File: src/rtl/spi_master_ctrl_if.sv
// Command/response bundle between a command source and spi_master_ctrl.
// master drives commands; slave (the controller) returns ready, status and read bytes.
interface spi_master_ctrl_if #(
    parameter int DATA_WIDTH = 8
);
    logic                  cmd_valid;
    logic                  cmd_ready;
    logic [1:0]            cmd_op;
    logic [DATA_WIDTH-1:0] cmd_data;
    logic [DATA_WIDTH-1:0] rd_data;
    logic                  rd_valid;
    logic                  busy;

    modport master (
        output cmd_valid,
        output cmd_op,
        output cmd_data,
        input  cmd_ready,
        input  rd_data,
        input  rd_valid,
        input  busy
    );

    modport slave (
        input  cmd_valid,
        input  cmd_op,
        input  cmd_data,
        output cmd_ready,
        output rd_data,
        output rd_valid,
        output busy
    );
endinterface

File: src/rtl/spi_master_ctrl.sv
// Parallel-to-SPI command master: serialises {op, data} frames onto SS_n/MOSI and,
// for read-data commands, deserialises the reply byte from MISO after a turnaround gap.
module spi_master_ctrl #(
    parameter int DATA_WIDTH  = 8,
    parameter int TURN_CYCLES = 2
) (
    input  logic             clk,
    input  logic             rst_n,
    spi_master_ctrl_if.slave bus,
    output logic             SS_n,
    output logic             MOSI,
    input  logic             MISO
);
    localparam int FW = DATA_WIDTH + 2;
    localparam int CW = $clog2(FW + 16);

    typedef enum logic [2:0] {
        S_IDLE,
        S_START,
        S_SHIFT,
        S_TURN,
        S_CAPTURE,
        S_END
    } state_t;

    state_t                state_reg;
    logic [FW-1:0]         frame_reg;
    logic                  is_rd_reg;
    logic [CW-1:0]         cnt_reg;
    logic [DATA_WIDTH-2:0] shift_reg;
    logic [DATA_WIDTH-1:0] rd_data_reg;
    logic                  rd_valid_reg;
    logic                  cmd_ready_reg;
    logic                  busy_reg;
    logic                  ss_n_reg;
    logic                  mosi_reg;

    always_ff @(posedge clk or negedge rst_n) begin
        if (!rst_n) begin
            state_reg     <= S_IDLE;
            frame_reg     <= '0;
            is_rd_reg     <= 1'b0;
            cnt_reg       <= '0;
            shift_reg     <= '0;
            rd_data_reg   <= '0;
            rd_valid_reg  <= 1'b0;
            cmd_ready_reg <= 1'b1;
            busy_reg      <= 1'b0;
            ss_n_reg      <= 1'b1;
            mosi_reg      <= 1'b0;
        end else begin
            rd_valid_reg <= 1'b0;
            case (state_reg)
                S_IDLE: begin
                    if (bus.cmd_valid) begin
                        frame_reg     <= {bus.cmd_op, bus.cmd_data};
                        is_rd_reg     <= &bus.cmd_op;
                        ss_n_reg      <= 1'b0;
                        mosi_reg      <= bus.cmd_op[1];
                        cmd_ready_reg <= 1'b0;
                        busy_reg      <= 1'b1;
                        state_reg     <= S_START;
                    end
                end
                S_START: begin
                    // Frame is shifted left so its MSB is always the next bit on the wire.
                    mosi_reg  <= frame_reg[FW-1];
                    frame_reg <= {frame_reg[FW-2:0], 1'b0};
                    cnt_reg   <= CW'(FW - 1);
                    state_reg <= S_SHIFT;
                end
                S_SHIFT: begin
                    if (cnt_reg != '0) begin
                        cnt_reg   <= cnt_reg - 1'b1;
                        mosi_reg  <= frame_reg[FW-1];
                        frame_reg <= {frame_reg[FW-2:0], 1'b0};
                    end else begin
                        mosi_reg <= 1'b0;
                        if (!is_rd_reg) begin
                            ss_n_reg  <= 1'b1;
                            state_reg <= S_END;
                        end else if (TURN_CYCLES > 0) begin
                            cnt_reg   <= CW'(TURN_CYCLES - 1);
                            state_reg <= S_TURN;
                        end else begin
                            cnt_reg   <= CW'(DATA_WIDTH - 1);
                            state_reg <= S_CAPTURE;
                        end
                    end
                end
                S_TURN: begin
                    if (cnt_reg == '0) begin
                        cnt_reg   <= CW'(DATA_WIDTH - 1);
                        state_reg <= S_CAPTURE;
                    end else begin
                        cnt_reg <= cnt_reg - 1'b1;
                    end
                end
                S_CAPTURE: begin
                    shift_reg <= {shift_reg[DATA_WIDTH-3:0], MISO};
                    if (cnt_reg == '0) begin
                        // Last bit goes straight into rd_data so it is valid in the END cycle.
                        rd_data_reg  <= {shift_reg, MISO};
                        rd_valid_reg <= 1'b1;
                        ss_n_reg     <= 1'b1;
                        state_reg    <= S_END;
                    end else begin
                        cnt_reg <= cnt_reg - 1'b1;
                    end
                end
                S_END: begin
                    cmd_ready_reg <= 1'b1;
                    busy_reg      <= 1'b0;
                    state_reg     <= S_IDLE;
                end
                default: begin
                    ss_n_reg      <= 1'b1;
                    mosi_reg      <= 1'b0;
                    cmd_ready_reg <= 1'b1;
                    busy_reg      <= 1'b0;
                    state_reg     <= S_IDLE;
                end
            endcase
        end
    end

    assign bus.cmd_ready = cmd_ready_reg;
    assign bus.busy      = busy_reg;
    assign bus.rd_data   = rd_data_reg;
    assign bus.rd_valid  = rd_valid_reg;
    assign SS_n          = ss_n_reg;
    assign MOSI          = mosi_reg;
endmodule

File: src/flat_wrapper.sv
// flat-port wrapper written by rule: the top's interface ports become plain ports
module spi_master_ctrl_flat 
#(
    parameter int DATA_WIDTH  = 8,
    parameter int TURN_CYCLES = 2
)
  (clk, rst_n, SS_n, MOSI, MISO, bus_cmd_valid, bus_cmd_op, bus_cmd_data, bus_cmd_ready, bus_rd_data, bus_rd_valid, bus_busy);
  spi_master_ctrl_if #(.DATA_WIDTH(DATA_WIDTH)) bus_i ();
  input  logic clk;
  input  logic rst_n;
  output logic SS_n;
  output logic MOSI;
  input  logic MISO;
  input wire logic [$bits(bus_i.cmd_valid)-1:0] bus_cmd_valid;
  input wire logic [$bits(bus_i.cmd_op)-1:0] bus_cmd_op;
  input wire logic [$bits(bus_i.cmd_data)-1:0] bus_cmd_data;
  output wire logic [$bits(bus_i.cmd_ready)-1:0] bus_cmd_ready;
  output wire logic [$bits(bus_i.rd_data)-1:0] bus_rd_data;
  output wire logic [$bits(bus_i.rd_valid)-1:0] bus_rd_valid;
  output wire logic [$bits(bus_i.busy)-1:0] bus_busy;
  assign bus_i.cmd_valid = bus_cmd_valid;
  assign bus_i.cmd_op = bus_cmd_op;
  assign bus_i.cmd_data = bus_cmd_data;
  assign bus_cmd_ready = bus_i.cmd_ready;
  assign bus_rd_data = bus_i.rd_data;
  assign bus_rd_valid = bus_i.rd_valid;
  assign bus_busy = bus_i.busy;
  spi_master_ctrl #(.DATA_WIDTH(DATA_WIDTH), .TURN_CYCLES(TURN_CYCLES)) u_core (.clk(clk), .rst_n(rst_n), .bus(bus_i), .SS_n(SS_n), .MOSI(MOSI), .MISO(MISO));
endmodule
File: config.mk
export PLATFORM = asap7
export DESIGN_NAME = spi_master_ctrl_flat
export DESIGN_NICKNAME = d
export VERILOG_FILES = /design/src/rtl/spi_master_ctrl_if.sv /design/src/rtl/spi_master_ctrl.sv /design/src/flat_wrapper.sv
export SDC_FILE = /design/constraint.sdc
export NUM_CORES = 1
export LEC_CHECK = 0
export BUFFER_PORTS_ARGS = -buffer_cell BUFx4_ASAP7_75t_R
export CAP_MARGIN = 20
export CORE_MARGIN = 2.5
export CORE_UTILIZATION = 38
export CORNER = TC
export CTS_BUF_LIST = BUFx4_ASAP7_75t_R BUFx8_ASAP7_75t_R
export CTS_CLUSTER_DIAMETER = 50
export CTS_CLUSTER_SIZE = 16
export DETAILED_ROUTE_END_ITERATION = 12
export GPL_ROUTABILITY_DRIVEN = 0
export SLEW_MARGIN = 15
export SYNTH_ARGS = -nofsm -noshare
export SYNTH_HDL_FRONTEND = slang
export SYNTH_SLANG_ARGS = --single-unit
File: constraint.sdc
# times in ps, capacitances in fF
create_clock -name clk -period 270 [get_ports clk]
set_clock_uncertainty 5 [all_clocks]
set_input_delay 40.5 -clock clk [delete_from_list [all_inputs] [get_ports clk]]
set_output_delay 40.5 -clock clk [all_outputs]
set_load 1 [all_outputs]
# Word-level counts from Yosys, hierarchy flattened
# Index checks and enable logic that the tools add are counted.
dict set report totals {
  regBits 39
  ram_bits 0
  input_bits 14
  output_inout_bits 13
  n_memories 0
  latchBits 0
  rom_bits 0
  elab_cells 72
}
dict set report classes {
  eq_ne 13
  bitwise_logic 3
  n_reduce_logical 17
  div_mod_pow 0
  mux 27
  mul 0
  shifts 0
  n_lt_le_gt_ge 0
  n_addsub 1
}
# cell count
set op_table {}
lappend op_table {{10-bit one-hot mux with 3 select lines} 1}
lappend op_table {{10-bit two-way mux} 2}
lappend op_table {{5-bit two-way mux} 4}
lappend op_table {{5-bit one-hot mux with 4 select lines} 1}
lappend op_table {{3-bit two-way mux} 5}
lappend op_table {{3-bit one-hot mux with 5 select lines} 1}
lappend op_table {{2-bit AND reduction} 5}
lappend op_table {{1-bit two-way mux} 9}
lappend op_table {{2-bit != test, second input constant} 4}
lappend op_table {{1-bit one-hot mux with 4 select lines} 2}
lappend op_table {{3-bit by 2-bit equality test with 1-bit output, second input constant} 2}
lappend op_table {{3-bit equality test, second input constant} 2}
lappend op_table {{2-bit by 1-bit != test with 1-bit output, second input constant} 3}
lappend op_table {{3-bit AND reduction} 2}
lappend op_table {{3-bit OR reduction} 2}
lappend op_table {{5-bit logical NOT} 1}
lappend op_table {{5-bit AND reduction} 1}
lappend op_table {{5-bit nonzero test} 1}
lappend op_table {{5-bit by 1-bit subtractor with 5-bit output, second input constant} 1}
lappend op_table {{1-bit one-hot mux with 2 select lines} 2}
lappend op_table {{4-bit AND reduction} 1}
lappend op_table {{4-bit nonzero test} 1}
lappend op_table {{4-bit OR reduction} 1}
lappend op_table {{3-bit by 1-bit equality test with 1-bit output, second input constant} 1}
lappend op_table {{other kinds (4)} 6}

# Depth between registers and ports, before layout
# Gate-level depths: netlist (run 1).
dict set report depth {
  word_depth 4
  ltp_mapped 8
  ltp_nobuf 6
}

# Worst setup path before layout (run 1)
# Ideal clock, no wire load.
dict set report synth_timing {
  path_kind {register to register}
  from {register u_core.cnt_reg[0]}
  to {register u_core.frame_reg[1]}
  path_slack_ps -0.9
  period_less_slack_ps 270.9
  path_buffers 1
  required_ps 246.0
  stages_incl_launch_ff 6
  setup_ps 19.0
  arrival_ps 246.9
  cell_sequence {DFFASRHQNx1 AND5x1 BUFx6f OR3x2 AOI21x1 OA21x2}
}
dict set report synth_between {
  elab_chain_cells 3
}
# element line
set synth_lines {}
lappend synth_lines {{start: declaration} spi_master_ctrl.sv:29} ;# logic [CW-1:0] cnt_reg;
lappend synth_lines {{start signal: assignment} spi_master_ctrl.sv:69} ;# cnt_reg <= CW'(FW - 1);
lappend synth_lines {{start signal: assignment} spi_master_ctrl.sv:74} ;# cnt_reg <= cnt_reg - 1'b1;
lappend synth_lines {{start signal: assignment} spi_master_ctrl.sv:83} ;# cnt_reg <= CW'(TURN_CYCLES - 1);
lappend synth_lines {{5-bit nonzero test} spi_master_ctrl.sv:73} ;# if (cnt_reg != '0) begin
lappend synth_lines {{2-bit by 1-bit != test with 1-bit output (no line)} --}
lappend synth_lines {{3-bit AND reduction (no line)} --}
lappend synth_lines {{end signal: assignment} spi_master_ctrl.sv:56} ;# frame_reg <= {bus.cmd_op, bus.cmd_data};
lappend synth_lines {{end signal: assignment} spi_master_ctrl.sv:68} ;# frame_reg <= {frame_reg[FW-2:0], 1'b0};
lappend synth_lines {{end signal: assignment} spi_master_ctrl.sv:76} ;# frame_reg <= {frame_reg[FW-2:0], 1'b0};
lappend synth_lines {{end: declaration} spi_master_ctrl.sv:27} ;# logic [FW-1:0] frame_reg;
# Every way passes these cells.
# A chain may end at the register's enable or synchronous reset.

# Final worst setup path (run 1)
dict set report layout_timing {
  from {register u_core.state_reg[0]}
  to {register u_core.rd_data_reg[4] (netlist: u_core.bus.rd_data[4])}
}
dict set report layout_between {
  elab_chain_cells 2
}
# element line
set layout_lines {}
lappend layout_lines {{start: declaration} spi_master_ctrl.sv:26} ;# state_t state_reg;
lappend layout_lines {{start signal: assignment} spi_master_ctrl.sv:40} ;# state_reg <= S_IDLE;
lappend layout_lines {{start signal: assignment} spi_master_ctrl.sv:62} ;# state_reg <= S_START;
lappend layout_lines {{start signal: assignment} spi_master_ctrl.sv:70} ;# state_reg <= S_SHIFT;
lappend layout_lines {{3-bit equality test} spi_master_ctrl.sv:53} ;# case (state_reg)
lappend layout_lines {{2-bit AND reduction (no line)} --}
lappend layout_lines {{end signal: assignment} spi_master_ctrl.sv:103} ;# rd_data_reg <= {shift_reg, MISO};
lappend layout_lines {{end: declaration} spi_master_ctrl.sv:31} ;# logic [DATA_WIDTH-1:0] rd_data_reg;
# Every way passes these cells.

==> flow_summary.yaml, run 1 <==
final_layout:
  largest_register_ff_count: 10
  instances_no_fill: 366
  drive_above_1_share_pct: 33.7
  synthToLayoutAreaGrowth_pct: 23.3
  diodes: 0
  postLayoutCoreUtil_pct: 49.1
  filler_cell_count: 457
  nNetsFinal: 313
detailed_routing:
  routed_wl_um: 599
  dr_total_vias: 2208
  viasPerCell: 6.03
  route.antenna.remaining_nets: 0
  drt_iter0_markers: 84
  m4_wirelength_um: 52
  wl_m3_um: 285
  m2_length_um: 245
  number_of_drc_violations_after_detailed_routing: 0
  wire_per_inst_um: 1.64
  firstDrtPassIters: 3
power:
  clock_power_share_pct: 9.9
  combinationalPowerShare_pct: 59.5
  design_internal_power_mw: 0.609
  switching_power_mw: 0.398
  pwr-share-seq_pct: 30.6
  powerDensity_mw_per_mm2: 25100
  leakagePower_nw: 28.7
  sw_frac_of_total_pct: 39.5
  ir_drop_mv: 7.30
timing:
  maxSlewViolCount: 0
  finalWorstSetupSlack_ps: 8.13
  hold_slack_ps: 3.96
  slew_headroom_pct: 65.3
  unrepaired_setup_endpoints_after_global_routing: "no"
  fin_crit_ps: 262
  setup_violating_endpoint_count_in_the_final_report: 0
  max_freq_mhz: 3820
  worst-slew-pin-transition_ps: 111
  fin_crit_sh_pct: 97.0
  post_route_setup_tns_ps: 0
  hold_viol_final: 0
placement:
  dp_cells: 354
  post-place-ws_ps: 3.49
  portBuffers: 26
  dpl.hpwl_um: 438
synthesis:
  yosysTopAreaCell: "DFFASRHQNx1"
  synth_ff_type: "DFFASRHQNx1"
  synth-seq-area-share_pct: 45.4
  asyncSetResetFlopFracSynth_pct: 100
  gate_count_post_synth: 222
  synth_cell_types: 32
  synth-adder-area-share_pct: 0
  synth_comb_area_leader: "compound AO/OA/AOI/OAI gates"
  synth_top_area_share_pct: 45.4
  mappedNetlistArea_sq_um: 32.6
  netlist_top_cells_area: "DFFASRHQNx1, OA21x2, AO21x1"
  synth.avg_cell_area_sq_um: 0.147
  synth_xor_xnor_area_share_pct: 0.985
  post_synthesis_share_of_cell_area_spent_on_and_or_nand_and_nor_gates_pct: 18.0
  ys_seq_elements: 39
  yosysWarnings: 1
  synth_compound_area_share_pct: 26.6
clock_network:
  cts_inserted_buffers: 5
  clk_latency_ps: 57
  max_clock_buf_depth: 2
  cts.sinks: 39
  cts-root-buf: "BUFx4"
  h-tree-depth: 2
  worst_setup_hold_path_clk_slew_ps: 25
  cts_tree: "built"
critical_path:
  timing.critical_path.fanout_max: 16
  cp_data_arrival_time_ps: 296
  crit_path_capture_type: "flop"
  worstSetupStartpointType: "flop"
  ff2ff_path_depth: 6
  critical_path.max_stage_delay_ps: 83
  crit_required_ps: 305
  worst_path_dominant_cell_family: "simple AND/OR/NAND/NOR gates"
  timing.critical_path.depth: 6
  setup.worst_path.class: "flop to flop"
  worst-path-buf-inv: 1
  worstPathCellList: "AND2x4 -> AND2x4 -> NAND2x1 -> INVx2 -> NAND2x1 -> OA21x2"
  cp_max_stage_cell: "DFFASRHQNx1"
floorplan:
  rows: 33
  die_h_um: 14.3
  core-area_sq_um: 81.8
  initial_core_util_pct: 39.8
  width_of_the_die_um: 14.3
  num_io_pins: 27
  floorplan.die_area_sq_um: 203
grt:
  grt_max_degree: 40
  grt_pass1_vias: 2105
  global_router_s_overall_resource_usage_pct: 3.59
  grt_remaining_overflow: 0
  wire_length_of_the_first_global_routing_pass_um: 999
hold_path:
  hold_class: "input port to asynchronous set/reset pin"
outcome:
  result_of_the_run: "completed"
job:
  max_cap_viol_count: 0
-- power groups by stage --
stage | sequential (mW) | clock (mW) | combinational, mW
6_report | 0.308 | 0.0999 | 0.599
5_1_grt | 0.314 | 0.108 | 0.629
4_1_cts | 0.309 | 0.102 | 0.573
2_1_floorplan | 0.308 | 0 | 0.489
3_5_place_dp | 0.312 | 0 | 0.572
3_3_place_gp | 0.311 | 0 | 0.568
-- cells in the final DEF (no fill, tap or decap), types with 2 or more instances in the layout --
cell and count:
DFFASRHQNx1 39, TIEHIx1 39, INVx1 31, BUFx4 31, OA21x2 22, AO21x1 21
NAND2x1 19, BUFx3 15, AND3x1 11, AO221x2 10, AOI21x1 9, NAND3x1 9
AND2x2 6, AO32x1 5, OAI21x1 4, INVx2 3, NOR2x1 3, BUFx6f 3
AND2x4 2, XOR2x2 2, OAI22x1 2
-- logic make-up after synthesis --
kind of cell           Yosys count
buffers and inverters           46
other                            1
AND/OR/NAND/NOR                 57
AO/OA/AOI/OAI                   77
XOR/XNOR                         2
flip-flops                      39
-- synthesized netlist by cell type, types with 2 or more instances --
| master | number |
|---|---|
| INVx1 | 31 |
| AND3x1 | 11 |
| OA21x2 | 22 |
| DFFASRHQNx1 | 39 |
| AND2x4 | 2 |
| AO21x1 | 21 |
| BUFx6f | 4 |
| AO221x2 | 10 |
| INVx2 | 2 |
| NAND2x1 | 19 |
| NOR2x1 | 3 |
| OAI22x1 | 2 |
| AO32x1 | 5 |
| OAI21x1 | 4 |
| BUFx2 | 5 |
| NAND3x1 | 9 |
| AND2x2 | 6 |
| BUFx4f | 3 |
| AND5x1 | 2 |
| AOI21x1 | 9 |
| XOR2x2 | 2 |
-- repair_timing --
action                                 in CTS  in global routing
cloned                                      0                  0
pin swaps                                   0                  1
endpoints found under the hold margin      37                  0
hold buffers                                1                  0
resized for setup                           1                  0
setup endpoints to repair                   2                  9
setup buffers                               0                  3
-- path summary, 6_finish.rpt --
kind                                          to  slack, ps                start
max reg2reg                u_core.bus.rd_data[4]          8  u_core.state_reg[0]
max                        u_core.bus.rd_data[4]          8  u_core.state_reg[0]
min                              u_core.bus.busy          4                rst_n
max in group asynchronous            u_core.SS_n        192                rst_n
min in group clk             u_core.shift_reg[0]          6                 MISO
min reg2reg                     u_core.is_rd_reg         54     u_core.is_rd_reg
-- per-stage QoR --
step	power, mW	cell area [sq um]
2_1_floorplan	0.797	34.2
3_3_place_gp	0.879	38.8
3_5_place_dp	0.884	38.8
4_1_cts	0.984	39.8
5_1_grt	1.05	40.2
6_report	1.01	40.2
-- metal layers --
| layer | global-route usage [%] | up-vias | part of all wire (%) |
|---|---|---|---|
| M1 | - | 880 | - |
| M2 | 7.76 | 1239 | 41 |
| M3 | 7.06 | 77 | 48 |
| M4 | 1.73 | 12 | 8.7 |
| M5 | 0.907 | 0 | 2.5 |
| M6 | 0 | 0 | 0 |
| M7 | 0 | - | 0 |
-- cell type report --
| cell class | instances | area, sq um | share of cell area [%] |
|---|---|---|---|
| inverter | 33 | 1.47 | 3.67 |
| multi-input combinational | 136 | 15.0 | 37.5 |
| clock buffer | 5 | 0.510 | 1.27 |
| timing repair buffer | 45 | 4.48 | 11.1 |
| clock inverter | 3 | 0.233 | 0.581 |
| sequential | 39 | 14.8 | 36.8 |
| tap | 66 | 1.92 | 4.79 |
| tie | 39 | 1.71 | 4.25 |
Power figures use the tool's default switching activity.
==> inputs of run 2 (changes only) <==
--- a/config.mk
+++ b/config.mk
@@ -15,6 +15,7 @@
 export CTS_CLUSTER_SIZE = 16
 export DETAILED_ROUTE_END_ITERATION = 12
 export GPL_ROUTABILITY_DRIVEN = 0
+export HOLD_SLACK_MARGIN = 10.0
 export SLEW_MARGIN = 15
 export SYNTH_ARGS = -nofsm -noshare
 export SYNTH_HDL_FRONTEND = slang
==> run 2 against run 1 <==
Non-clock buffer count up 3; clock power about the same; utilization up 0.27 points; highest routed layer unchanged; sequential share of layout area down 0.20 points; final area up 0.54%; flip-flop and latch count unchanged; maximum frequency about the same; total power up 0.15%; combinational power about the same; routed wire length up 0.67%.
==> flow_summary.yaml, run 2 (synthesis gave the netlist of run 1 again) <==
grt:
  global_router_s_overall_resource_usage_pct: 3.61
  grt_pass1_vias: 2115
  grt_remaining_overflow: 0
  grt_max_degree: 37
  wire_length_of_the_first_global_routing_pass_um: 1010
final_layout:
  largest_register_ff_count: 10
  diodes: 0
  seq_area_sq_um: 14.8
  synthToLayoutAreaGrowth_pct: 24.0
  postLayoutCoreUtil_pct: 49.4
  final_cell_mix: "DFFASRHQNx1, TIEHIx1, INVx1, BUFx4, OA21x2"
  area_of_the_multi_input_gates_sq_um: 15.0
  drive_above_1_share_pct: 34.3
  finish.instance_area_sq_um: 40.4
  nNetsFinal: 316
  filler_cell_count: 459
detailed_routing:
  routed_wl_um: 603
  number_of_drc_violations_after_detailed_routing: 0
  m4_wirelength_um: 51
  m2_length_um: 248
  viasPerCell: 6.05
  firstDrtPassIters: 3
  drt_iter0_markers: 83
  dr_total_vias: 2231
  wire_per_inst_um: 1.63
  route.antenna.remaining_nets: 0
  wl_m3_um: 287
timing:
  max_freq_mhz: 3820
  worst-slew-pin-transition_ps: 101
  fin_crit_sh_pct: 97.0
  maxSlewViolCount: 0
  slew_headroom_pct: 68.4
  finalWorstSetupSlack_ps: 8.14
  setup_violating_endpoint_count_in_the_final_report: 0
  fin_crit_ps: 262
  unrepaired_setup_endpoints_after_global_routing: "no"
  post_route_setup_tns_ps: 0
  hold_slack_ps: 15.0
  hold_viol_final: 0
placement:
  dpl.hpwl_um: 438
  post-place-ws_ps: 3.49
  portBuffers: 26
  dpl_cell_area_sq_um: 38.8
critical_path:
  worstSetupStartpointType: "flop"
  crit_path_capture_type: "flop"
  crit_required_ps: 305
  timing.critical_path.fanout_max: 16
  critical_path.startpoint: "u_core.state_reg[0]"
  critical_path.max_stage_delay_ps: 83
  r2r-start: "u_core.state_reg[0]"
  setup.worst_path.class: "flop to flop"
  worstPathCellList: "AND2x4 -> AND2x4 -> NAND2x1 -> INVx2 -> NAND2x1 -> OA21x2"
  cp_max_stage_cell: "DFFASRHQNx1"
  cp_data_arrival_time_ps: 297
floorplan:
  die_h_um: 14.3
  initial_core_util_pct: 39.8
  width_of_the_die_um: 14.3
  core-area_sq_um: 81.8
  num_io_pins: 27
  rows: 33
  floorplan.die_area_sq_um: 203
clock_network:
  cts_inserted_buffers: 5
  max_clock_buf_depth: 2
  clk_latency_ps: 57
  cts.sinks: 39
  h-tree-depth: 2
  cts_tree: "built"
  worst_setup_hold_path_clk_slew_ps: 25
  cts-root-buf: "BUFx4"
hold_path:
  hold_class: "input port to flop"
  hold_path_startpoint: "bus_cmd_op[0]"
power:
  ir_drop_mv: 7.31
  leakagePower_nw: 28.9
  powerDensity_mw_per_mm2: 25000
job:
  max_cap_viol_count: 0
outcome:
  result_of_the_run: "completed"
## run 2: final timing paths
path                                    endpoint  slack [ps]  depth (start not counted)
setup / recovery           u_core.bus.rd_data[4]           8                          6
hold / removal                  u_core.is_rd_reg          15                          4
max in group asynchronous    u_core.frame_reg[0]         180                          4
setup reg to reg           u_core.bus.rd_data[4]           8                          6
min in group asynchronous      u_core.cnt_reg[1]          20                          3
hold reg to reg                 u_core.is_rd_reg          53                          1
## run 2: worst max-delay path: cells and delay by family, from the launching register on
kind | cells | cell delay, ps
buf+inv | 1 | 30
compound gates | 1 | 24
simple gates | 4 | 99
flops | 1 | 83
## run 2: metrics by stage
step | std cells | total power [mW]
after floorplan | 260 | 0.797
after global placement | 354 | 0.879
after detailed placement | 354 | 0.884
after CTS | 366 | 0.985
after global routing | 369 | 1.05
final | 369 | 1.01
## run 2: area by class of cell
cell class                      count  share of cell area [%]
Sequential cell                    39                    36.6
Timing Repair Buffer               48                    11.6
Inverter                           33                    3.65
Clock inverter                      3                   0.578
Tap cell                           66                    4.77
Clock buffer                        5                    1.26
Multi-Input combinational cell    136                    37.3
Tie cell                           39                    4.23
## run 2: per-layer routing
layer | global-route usage [%] | share of wire (%)
M7 | 0 | 0
M6 | 0 | 0
M5 | 0.907 | 2.5
M4 | 1.73 | 8.5
M3 | 7.07 | 48
M2 | 7.86 | 41
## run 2: timing repair
action	in CTS	in global routing
pin swaps	0	1
hold buffers	4	0
setup buffers	0	3
setup endpoints to repair	2	9
endpoints found under the hold margin	40	0
gates resized for setup	1	0
## run 2: report_power, final
part	switching (mW)	internal [mW]
Sequential	0.0562	0.252
Combinational	0.281	0.319
Clock	0.0617	0.0385
Total	0.399	0.610
==> inputs of run 3 (changes only) <==
--- a/config.mk
+++ b/config.mk
@@ -8,7 +8,7 @@
 export BUFFER_PORTS_ARGS = -buffer_cell BUFx4_ASAP7_75t_R
 export CAP_MARGIN = 20
 export CORE_MARGIN = 2.5
-export CORE_UTILIZATION = 38
+export CORE_UTILIZATION = 30
 export CORNER = TC
 export CTS_BUF_LIST = BUFx4_ASAP7_75t_R BUFx8_ASAP7_75t_R
 export CTS_CLUSTER_DIAMETER = 50
==> run 3 against run 2 <==
Flip-flop and latch count is the same; largest cell class unchanged; maximum frequency is 0.42% lower; critical endpoint is now u_core.frame_reg[1]; global-route usage decreased by 0.47 points; final cell count grew 0.54%; die area rose by 17%; critical path type unchanged.
==> flow_summary.yaml, run 3 (synthesis gave the netlist of run 1 again) <==
floorplan:
  num_io_pins: 27
  core-area_sq_um: 104
  width_of_the_die_um: 15.4
  initial_core_util_pct: 31.4
  floorplan.die_area_sq_um: 238
  rows: 37
  die_h_um: 15.4
critical_path:
  worst-path-buf-inv: 2
  register_to_register_setup_slack_ps: 7
  setup.worst_path.class: "flop to flop"
  cp_max_stage_cell: "DFFASRHQNx1"
  worstSetupStartpointType: "flop"
  cp_data_arrival_time_ps: 298
  crit_path_capture_type: "flop"
  r2r-start: "u_core.state_reg[0]"
  worst_r2r_endpoint: "u_core.frame_reg[1]"
  timing.critical_path.fanout_max: 11
  ff2ff_path_depth: 5
  worst_path_dominant_cell_family: "compound AO/OA/AOI/OAI gates"
  crit_required_ps: 305
  worstPathCellList: "BUFx3 -> INVx2 -> OAI21x1 -> AO221x2 -> OA21x2"
  critical_path.max_stage_delay_ps: 72
clock_network:
  worst_setup_hold_path_clk_slew_ps: 26
  cts-root-buf: "BUFx4"
  h-tree-depth: 2
  cts_resized: 0
  cts_tree: "built"
  cts.sinks: 39
  cts_inserted_buffers: 5
  max_clock_buf_depth: 2
  cts_post_setup_buffers_inserted: 0
  clk_latency_ps: 57
final_layout:
  nNetsFinal: 310
  synthToLayoutAreaGrowth_pct: 22.2
  filler_cell_count: 496
  diodes: 0
  finish.instance_area_sq_um: 39.8
  final_cell_mix: "DFFASRHQNx1, TIEHIx1, INVx1, BUFx4, OA21x2"
  drive_above_1_share_pct: 32.3
  largest_register_ff_count: 10
  postLayoutCoreUtil_pct: 38.4
outcome:
  result_of_the_run: "completed"
power:
  powerDensity_mw_per_mm2: 24500
  ir_drop_mv: 5.18
  leakagePower_nw: 27.8
grt:
  grt_pass1_vias: 2040
  global_router_s_overall_resource_usage_pct: 3.14
  grt_max_degree: 40
  wire_length_of_the_first_global_routing_pass_um: 1010
  grt_remaining_overflow: 0
detailed_routing:
  firstDrtPassIters: 4
  drt_iter0_markers: 54
  route.antenna.remaining_nets: 0
  routed_wl_um: 618
  dr_total_vias: 2242
  wire_per_inst_um: 1.67
  viasPerCell: 6.04
  number_of_drc_violations_after_detailed_routing: 0
timing:
  maxSlewViolCount: 0
  fin_crit_sh_pct: 97.4
  fin_crit_ps: 263
  worst-slew-pin-transition_ps: 103
  unrepaired_setup_endpoints_after_global_routing: "no"
  hold_viol_final: 0
  setup_violating_endpoint_count_in_the_final_report: 0
  max_freq_mhz: 3800
  slew_headroom_pct: 67.8
placement:
  portBuffers: 26
  dpl_cell_area_sq_um: 38.8
  dpl.hpwl_um: 450
hold_path:
  hold_class: "input port to asynchronous set/reset pin"
job:
  max_cap_viol_count: 0
## run 3: routing by layer
metal / wire (um) / vias to the layer above / GRT usage (%)
M5: 19 / 0 / 0.922
M4: 50 / 14 / 1.59
M3: 283 / 93 / 5.60
M7: 0 / - / 0
M1: - / 876 / -
M6: 0 / 0 / 0
M2: 265 / 1259 / 7.28
## run 3: how the worst max path moves through the flow
stage | startpoint | depth (start not counted) | to | slack [ps]
detailed placement | u_core.state_reg[0] | 5 | u_core.frame_reg[6] | 2
global placement | u_core.state_reg[0] | 5 | u_core.frame_reg[6] | 6
CTS | u_core.state_reg[0] | 5 | u_core.frame_reg[1] | 8
finish | u_core.state_reg[0] | 5 | u_core.frame_reg[1] | 7
global route | u_core.state_reg[0] | 5 | u_core.frame_reg[6] | 0.02
floorplan | u_core.cnt_reg[0] | 5 | u_core.frame_reg[1] | -0.9
## run 3: per-stage QoR
step / power (mW) / hold slack, ps / std cells / setup WS [ps] / setup TNS [ps]
floorplan: 0.797 / 8.83 / 260 / -0.934 / -8.40
global placement: 0.875 / 54.7 / 360 / 6.06 / 0
detailed placement: 0.878 / 56.0 / 360 / 1.94 / 0
CTS: 0.983 / 10.2 / 371 / 8.35 / 0
global route: 1.02 / 10.7 / 371 / 0.0154 / 0
finish: 0.976 / 8.20 / 371 / 7.03 / 0
## run 3: final cells by class
class / count / area, sq um / area share, %
Multi-Input combinational cell: 137 / 15.0 / 37.7
Inverter: 33 / 1.47 / 3.70
Clock inverter: 3 / 0.233 / 0.586
Timing Repair Buffer: 41 / 3.94 / 9.89
Sequential cell: 39 / 14.8 / 37.2
Clock buffer: 5 / 0.510 / 1.28
Tap cell: 74 / 2.16 / 5.42
Tie cell: 39 / 1.71 / 4.29
## run 3: report_power, final
group | switching (mW) | internal [mW]
Clock | 0.0629 | 0.0382
Sequential | 0.0534 | 0.252
Combinational | 0.279 | 0.291
## run 3: repair_timing
action,in CTS,in global routing
hold buffers,2,0
pin swaps,0,1
endpoints found under the hold margin,40,0
setup endpoints to repair,9,4
cloned,1,0
